===== src/rtl/rst_req_gen_if.sv =====
// ============================================================================
// Module : rst_req_gen_if
// Purpose: Groups the request/status signals of the reset request generator.
//   Sw_Rst_Req  : synchronous software reset request (master -> slave)
//   Ext_Rst_n   : raw active-low reset button           (master -> slave)
//   Rst_Out_n   : generated active-low reset            (slave -> master)
//   Busy        : pulse or hold-off in progress         (slave -> master)
//   Rst_Count   : request-triggered pulses, saturating  (slave -> master)
// Revision: 1.0 - initial release
// ============================================================================
`default_nettype none

interface rst_req_gen_if;
  logic       Sw_Rst_Req;
  logic       Ext_Rst_n;
  logic       Rst_Out_n;
  logic       Busy;
  logic [7:0] Rst_Count;

  modport master (
    output Sw_Rst_Req,
    output Ext_Rst_n,
    input  Rst_Out_n,
    input  Busy,
    input  Rst_Count
  );

  modport slave (
    input  Sw_Rst_Req,
    input  Ext_Rst_n,
    output Rst_Out_n,
    output Busy,
    output Rst_Count
  );
endinterface

`default_nettype wire


===== src/rtl/rst_req_gen.sv =====
// ============================================================================
// Module : rst_req_gen
// Purpose: Merges a software reset request and a bouncing external reset
//          button into one clean, stretched, active-low reset pulse with a
//          minimum width and a hold-off window between pulses.
// Ports  :
//   CLK          in   reference clock, rising edge
//   Async_Reset  in   asynchronous active-high block reset
//   bus.Sw_Rst_Req  in   software request, sampled every edge
//   bus.Ext_Rst_n   in   asynchronous active-low button
//   bus.Rst_Out_n   out  registered active-low reset
//   bus.Busy        out  1 during ASSERT or HOLDOFF
//   bus.Rst_Count   out  request-triggered pulses, saturates at 255
// Revision: 1.0 - initial release
// ============================================================================
`default_nettype none

module rst_req_gen #(
  parameter int PULSE_CYCLES    = 8,
  parameter int HOLDOFF_CYCLES  = 4,
  parameter int DEBOUNCE_CYCLES = 4,
  parameter int SYNC_STAGES     = 2
) (
  input  wire logic     CLK,
  input  wire logic     Async_Reset,
  rst_req_gen_if.slave  bus
);

  localparam int c_MAX_CYC = (PULSE_CYCLES > HOLDOFF_CYCLES) ? PULSE_CYCLES : HOLDOFF_CYCLES;
  localparam int c_CNT_W   = $clog2(c_MAX_CYC) + 1;
  localparam int c_DB_W    = $clog2(DEBOUNCE_CYCLES + 1);

  localparam logic [c_CNT_W-1:0] c_PULSE_LAST = c_CNT_W'(PULSE_CYCLES - 1);
  localparam logic [c_CNT_W-1:0] c_HOLD_LAST  = c_CNT_W'(HOLDOFF_CYCLES - 1);
  localparam logic [c_DB_W-1:0]  c_DB_LAST    = c_DB_W'(DEBOUNCE_CYCLES - 1);
  localparam logic [c_DB_W-1:0]  c_DB_FULL    = c_DB_W'(DEBOUNCE_CYCLES);

  typedef enum logic [1:0] {
    ST_IDLE    = 2'd0,
    ST_ASSERT  = 2'd1,
    ST_HOLDOFF = 2'd2
  } state_t;

  state_t               r_state;
  logic [c_CNT_W-1:0]   r_cnt;
  logic                 r_pending;
  logic                 r_rst_n;
  logic                 r_busy;
  logic [7:0]           r_count;

  logic [SYNC_STAGES-1:0] r_sync;
  logic [c_DB_W-1:0]      r_db_cnt;
  logic                   r_armed;

  logic       w_s;
  logic       w_ext_press;
  logic       w_req;
  logic [7:0] w_count_inc;

  // --------------------------------------------------------------------------
  // Button path: synchronizer then debounce. The press fires combinationally
  // on the edge where the low-run reaches DEBOUNCE_CYCLES so the FSM reacts on
  // that same edge; armed blocks repeats until the button is released.
  // --------------------------------------------------------------------------
  assign w_s         = r_sync[SYNC_STAGES-1];
  assign w_ext_press = ~w_s & r_armed & (r_db_cnt == c_DB_LAST);
  assign w_req       = bus.Sw_Rst_Req | w_ext_press;
  assign w_count_inc = (r_count == 8'hFF) ? r_count : r_count + 8'd1;

  always_ff @(posedge CLK or posedge Async_Reset) begin
    if (Async_Reset) begin
      r_sync   <= '1;
      r_db_cnt <= '0;
      r_armed  <= 1'b1;
    end else begin
      r_sync <= {r_sync[SYNC_STAGES-2:0], bus.Ext_Rst_n};
      if (w_s) begin
        r_db_cnt <= '0;
        r_armed  <= 1'b1;
      end else begin
        if (r_db_cnt != c_DB_FULL) r_db_cnt <= r_db_cnt + 1'b1;
        if (w_ext_press)           r_armed  <= 1'b0;
      end
    end
  end

  // --------------------------------------------------------------------------
  // Pulse FSM. Reset lands in ASSERT so the power-on pulse comes for free and
  // is not counted.
  // --------------------------------------------------------------------------
  always_ff @(posedge CLK or posedge Async_Reset) begin
    if (Async_Reset) begin
      r_state   <= ST_ASSERT;
      r_cnt     <= '0;
      r_pending <= 1'b0;
      r_rst_n   <= 1'b0;
      r_busy    <= 1'b1;
      r_count   <= 8'd0;
    end else begin
      case (r_state)
        ST_IDLE: begin
          if (w_req) begin
            r_state <= ST_ASSERT;
            r_cnt   <= '0;
            r_rst_n <= 1'b0;
            r_busy  <= 1'b1;
            r_count <= w_count_inc;
          end
        end
        ST_ASSERT: begin
          if (r_cnt == c_PULSE_LAST) begin
            r_state <= ST_HOLDOFF;
            r_cnt   <= '0;
            r_rst_n <= 1'b1;
          end else begin
            r_cnt <= r_cnt + 1'b1;
          end
        end
        ST_HOLDOFF: begin
          if (r_cnt == c_HOLD_LAST) begin
            // A request on the exit edge is treated as pending.
            r_pending <= 1'b0;
            r_cnt     <= '0;
            if (r_pending | w_req) begin
              r_state <= ST_ASSERT;
              r_rst_n <= 1'b0;
              r_count <= w_count_inc;
            end else begin
              r_state <= ST_IDLE;
              r_busy  <= 1'b0;
            end
          end else begin
            r_cnt <= r_cnt + 1'b1;
            if (w_req) r_pending <= 1'b1;
          end
        end
        default: begin
          r_state   <= ST_IDLE;
          r_cnt     <= '0;
          r_pending <= 1'b0;
          r_rst_n   <= 1'b1;
          r_busy    <= 1'b0;
        end
      endcase
    end
  end

  assign bus.Rst_Out_n = r_rst_n;
  assign bus.Busy      = r_busy;
  assign bus.Rst_Count = r_count;

endmodule

`default_nettype wire

===== src/flat_wrapper.sv =====
// flat-port wrapper written by rule: the top's interface ports become plain ports
module rst_req_gen_flat 
#(
  parameter int PULSE_CYCLES    = 8,
  parameter int HOLDOFF_CYCLES  = 4,
  parameter int DEBOUNCE_CYCLES = 4,
  parameter int SYNC_STAGES     = 2
)
  (CLK, Async_Reset, bus_Sw_Rst_Req, bus_Ext_Rst_n, bus_Rst_Out_n, bus_Busy, bus_Rst_Count);
  rst_req_gen_if bus_i ();
  input  wire logic CLK;
  input  wire logic Async_Reset;
  input wire logic [$bits(bus_i.Sw_Rst_Req)-1:0] bus_Sw_Rst_Req;
  input wire logic [$bits(bus_i.Ext_Rst_n)-1:0] bus_Ext_Rst_n;
  output wire logic [$bits(bus_i.Rst_Out_n)-1:0] bus_Rst_Out_n;
  output wire logic [$bits(bus_i.Busy)-1:0] bus_Busy;
  output wire logic [$bits(bus_i.Rst_Count)-1:0] bus_Rst_Count;
  assign bus_i.Sw_Rst_Req = bus_Sw_Rst_Req;
  assign bus_i.Ext_Rst_n = bus_Ext_Rst_n;
  assign bus_Rst_Out_n = bus_i.Rst_Out_n;
  assign bus_Busy = bus_i.Busy;
  assign bus_Rst_Count = bus_i.Rst_Count;
  rst_req_gen #(.PULSE_CYCLES(PULSE_CYCLES), .HOLDOFF_CYCLES(HOLDOFF_CYCLES), .DEBOUNCE_CYCLES(DEBOUNCE_CYCLES), .SYNC_STAGES(SYNC_STAGES)) u_core (.CLK(CLK), .Async_Reset(Async_Reset), .bus(bus_i));
endmodule

===== config.mk =====
export PLATFORM = asap7
export DESIGN_NAME = rst_req_gen_flat
export DESIGN_NICKNAME = d
export VERILOG_FILES = /design/src/rtl/rst_req_gen_if.sv /design/src/rtl/rst_req_gen.sv /design/src/flat_wrapper.sv
export SDC_FILE = /design/constraint.sdc
export NUM_CORES = 1
export LEC_CHECK = 0
export BUFFER_PORTS_ARGS = -buffer_cell BUFx2_ASAP7_75t_R
export CORE_MARGIN = 1
export CORE_UTILIZATION = 55
export CORNER = TC
export CTS_BUF_LIST = BUFx8_ASAP7_75t_R
export CTS_CLUSTER_DIAMETER = 25
export CTS_CLUSTER_SIZE = 20
export DETAILED_ROUTE_END_ITERATION = 12
export PLACE_DENSITY_LB_ADDON = 0.05
export SLEW_MARGIN = 20
export SYNTH_ARGS = -nofsm -noshare
export SYNTH_HDL_FRONTEND = slang
export SYNTH_SLANG_ARGS = --single-unit

===== constraint.sdc =====
# times in ps, capacitances in fF
create_clock -name CLK -period 450 [get_ports CLK]
set_input_delay 90 -clock CLK [delete_from_list [all_inputs] [get_ports CLK]]
set_output_delay 90 -clock CLK [all_outputs]
set_load 1 [all_outputs]

==> metrics.csv <==
stage;metric;value;unit
worst_setup_path;worst reg2reg endpoint;u_core.bus.Rst_Count[3];
cts;Root Driver;BUFx8;
cts;CTS tree;done;
finish;Fill cells;146;
drt;number of vias in the routed layout;1167;
cts;maximum buffer depth of the clock tree;2;
synth;dominant cells by area after synthesis;DFFASRHQNx1 49%, AO21x1 7.8%, INVx1 5.8%;
floorplan;overall die width;7.71;um
grt;vias in the first global route;1116;
sta;Final Skew;2.07;ps
synth;Simple-Gate Fraction of Synth Area;0.184;
worst_setup_path;depth of the worst register-to-register path;5;
drt;Starting DRT DRC Count;3;
power_and_ir_drop;Gate power share;0.409;
floorplan;Die H;7.71;um
synth;post-synthesis async set-or-reset flop share;1.00;
drt;aggregate routed wire length;269;um
synth;cell area after synthesis;17.9;um^2
power_and_ir_drop;power density normalized to cell area;11500;mW/mm^2
worst_setup_path;Worst Setup End Kind;flop;
sta;endpoints failing hold;0;
drt;detailed-routing iteration count for the pre-antenna-repair pass;3;
worst_setup_path;reg-to-reg startpoint;u_core.r_state[1];
synth;area share of the largest cell type after synthesis;0.486;
cts;post-cts resize count;0;
finish;area added between synthesis and finish;18.4;%
synth;post-synthesis share of cell area spent on full adders, half adders and majority gates;0;
sta;Final WS setup;114;ps
worst_setup_path;highest fanout seen on the critical path;13;
cts;depth of the CTS H-tree;1;
drt;Post-DRT Antenna Nets;0;
run_status;outcome;completed;
synth;mean area per synthesized cell;0.142;um^2
worst_setup_path;end point of the critical path;u_core.bus.Rst_Count[3];
cts;postcts setup bufs;0;
power_and_ir_drop;VDD IR-drop max;6.74;mV
finish;combined area of the multi-input logic cells;7.74;um^2
worst_setup_path;arrival time of the worst setup path;363;ps
synth;post-synthesis share of cell area spent on xor and xnor gates;0.0731;
cts;clock edge transition at the registers on the reported setup and hold paths;16;ps
drt;routed vias/inst;5.78;
power_and_ir_drop;switching power as a share of total power;0.353;
finish;fraction of final layout cells sized beyond drive strength 1;0.253;
worst_hold_path;Hold Crit Class;in -> reg;
cts;Inserted Clock Buffers;3;
placed_design;port buffer count;13;
synth;number of storage elements in the synthesis netlist;23;
worst_setup_path;family with the most delay on the worst path;compound AO/OA/AOI/OAI gates;
worst_setup_path;slowest stage cell on the critical path;DFFASRHQNx1;
sta;Max Clock Freq;2970;MHz
floorplan;total core area;30.6;um^2
sta;Finish-stage setup viols;0;
power_and_ir_drop;switching power;0.0860;mW
synth;number of warning messages in the yosys log;1;
synth;main combinational cell family by area after synthesis;simple AND/OR/NAND/NOR gates;
sta;Final min period;336;ps
floorplan;count of pins on the block boundary;14;
sta;final cycle utilization of the critical path;0.747;
grt;first-pass GRT wire length;475;um
worst_setup_path;register-to-register path setup slack;114;ps
grt;overall track demand over capacity in global routing;0.0611;
drt;WL/cell;1.33;um
worst_setup_path;largest stage delay on the critical path;96;ps
power_and_ir_drop;total internal power;0.158;mW
grt;total congestion overflow after global routing;0;
grt;maximum number of pins on one net before global-route repair;24;
cts;clk sinks;23;
placed_design;global placement routability congestion;0.491;
floorplan;Starting Density;0.586;
worst_setup_path;critical path depth;5;
worst_setup_path;Buf/Inv on CP;1;
synth;unique cell type count in the Yosys netlist;26;
synth;post-synthesis instance total;126;
drt;number of remaining DRC errors;0;
sta;max-slew headroom at the worst pin;0.367;
worst_setup_path;sort of element at the start of the critical path;flop;
job;max-cap violation count;0;
sta;setup repair after global routing missed its margin;no;
worst_setup_path;required time at the endpoint of the critical path;477;ps
worst_setup_path;launch point of the worst path;u_core.r_state[1];
cts;CTS Hold Buffers Added;0;
sta;hold_ws;45.1;ps
power_and_ir_drop;static leakage power;13.8;nW
sta;Setup Total Neg Slack;0;ps
sta;worst-margin pin slew;202;ps
placed_design;detailed-placement wirelength estimate;202;um
synth;most used flip-flop cell after synthesis;DFFASRHQNx1;
synth;post-synthesis compound-gate area fraction;0.174;
finish;Post-layout nets;167;
finish;area occupied by registers;8.72;um^2
synth;part of the Yosys area used for sequential elements;0.486;
placed_design;pre-CTS WS;114;ps
power_and_ir_drop;fraction of power consumed by the clock network;0.167;
sta;Pins Over Slew Limit;0;
floorplan;Die Footprint;59.5;um^2
finish;count of antenna diodes in the layout;0;
synth;leading area contributor after synthesis;DFFASRHQNx1;
floorplan;number of rows in the core area;20;
cts;worst skew pair latency;45;ps
worst_setup_path;critical path class;reg -> reg;
power_and_ir_drop;Seq pwr share;0.423;
worst_setup_path;ordered cell list for the critical path;INVx1, OA211x2, AOI211x1, AND4x1, XNOR2x1;
-- logic make-up (layout without fill, tap and decap cells) --
kind of cell / Yosys count / in the layout
compound gates: 30 / 30
xor+xnor: 8 / 8
buf+inv: 28 / 42
flops: 23 / 23
other cells: 1 / 23
simple gates: 36 / 36
-- placed cells by master (no fill, tap or decap), drive strengths merged, types with 3 or more instances in the layout --
cell,n
AND3,6
DFFASRHQN,23
OR3,3
NOR2,5
OA211,3
XNOR2,6
AND2,6
AOI211,3
OA21,6
AO21,16
BUF,16
TIEHI,23
INV,26
NAND2,7
-- flip-flops by register name, summed over array words and instances, names as in the netlist --
register	flops
u_core.r_pending	1
u_core.r_armed	1
u_core.r_state	2
u_core.r_db_cnt	3
u_core.r_sync	2
u_core.r_cnt	4
u_core.bus.Rst_Count	8
u_core.bus.Busy	1
u_core.bus.Rst_Out_n	1
-- worst min-delay path by stage --
| stage | startpoint | end | slack (ps) | depth (start not counted) |
|---|---|---|---|---|
| 2_1_floorplan | u_core.r_sync[0] | u_core.r_sync[1] | 47 | 1 |
| 3_3_place_gp | u_core.r_sync[0] | u_core.r_sync[1] | 47 | 1 |
| 3_5_place_dp | u_core.r_sync[0] | u_core.r_sync[1] | 48 | 1 |
| 4_1_cts | bus_Ext_Rst_n | u_core.r_sync[0] | 45 | 1 |
| 5_1_grt | bus_Ext_Rst_n | u_core.r_sync[0] | 44 | 1 |
| 6_report | bus_Ext_Rst_n | u_core.r_sync[0] | 45 | 1 |
-- layer usage --
layer | vias up | wire length, um | track usage | part of all wire
M6 | 0 | 0 | 0 | 0
M7 | - | 0 | 0 | 0
M5 | 0 | 6 | 0.0186 | 0.022
M4 | 9 | 25 | 0.0224 | 0.093
M2 | 641 | 97 | 0.137 | 0.36
M3 | 58 | 140 | 0.122 | 0.52
M1 | 459 | - | - | -
-- final cells by class --
| cell class | instances | area share |
|---|---|---|
| Clock buffer | 3 | 0.0247 |
| Tie cell | 23 | 0.0473 |
| Multi-Input combinational cell | 74 | 0.364 |
| Tap cell | 40 | 0.0549 |
| Inverter | 25 | 0.0521 |
| Sequential cell | 23 | 0.410 |
| Timing Repair Buffer | 13 | 0.0446 |
| Clock inverter | 1 | 0.00206 |
-- power groups by stage --
| stage | Clock, mW | Sequential, mW | Combinational [mW] |
|---|---|---|---|
| finish | 0.0408 | 0.103 | 0.0998 |
| global route | 0.0435 | 0.105 | 0.105 |
| CTS | 0.0416 | 0.103 | 0.100 |
| detailed placement | 0 | 0.104 | 0.0999 |
| floorplan | 0 | 0.0974 | 0.0882 |
| global placement | 0 | 0.104 | 0.0990 |
-- worst reg2reg max path: stages (launching register included) --
cell,delay [ps]
DFFASRHQNx1,96
INVx1,33
OA211x2,54
AOI211x1,60
AND4x1,53
XNOR2x1,24
-- synth_stat cells, types with 2 or more instances --
library cell,number
OR4x1,2
AND2x2,6
XNOR2x1,2
OR5x1,2
OR3x1,3
DFFASRHQNx1,23
AO32x1,2
XOR2x2,2
NOR2x1,5
AOI211x1,3
OA21x2,6
XNOR2x2,4
NAND2x1,7
AO21x1,16
OR2x2,2
INVx1,24
OA211x2,3
AND3x1,6
-- metrics by stage --
| step | power, mW | utilization | cells | cell area [um^2] |
|---|---|---|---|---|
| finish | 0.244 | 0.694 | 202 | 21.3 |
| global placement | 0.203 | 0.676 | 198 | 20.7 |
| detailed placement | 0.204 | 0.676 | 198 | 20.7 |
| global route | 0.254 | 0.694 | 202 | 21.3 |
| floorplan | 0.186 | - | 148 | 18.9 |
| CTS | 0.245 | 0.694 | 202 | 21.3 |
No activity file was read; power rests on OpenSTA's default activity.
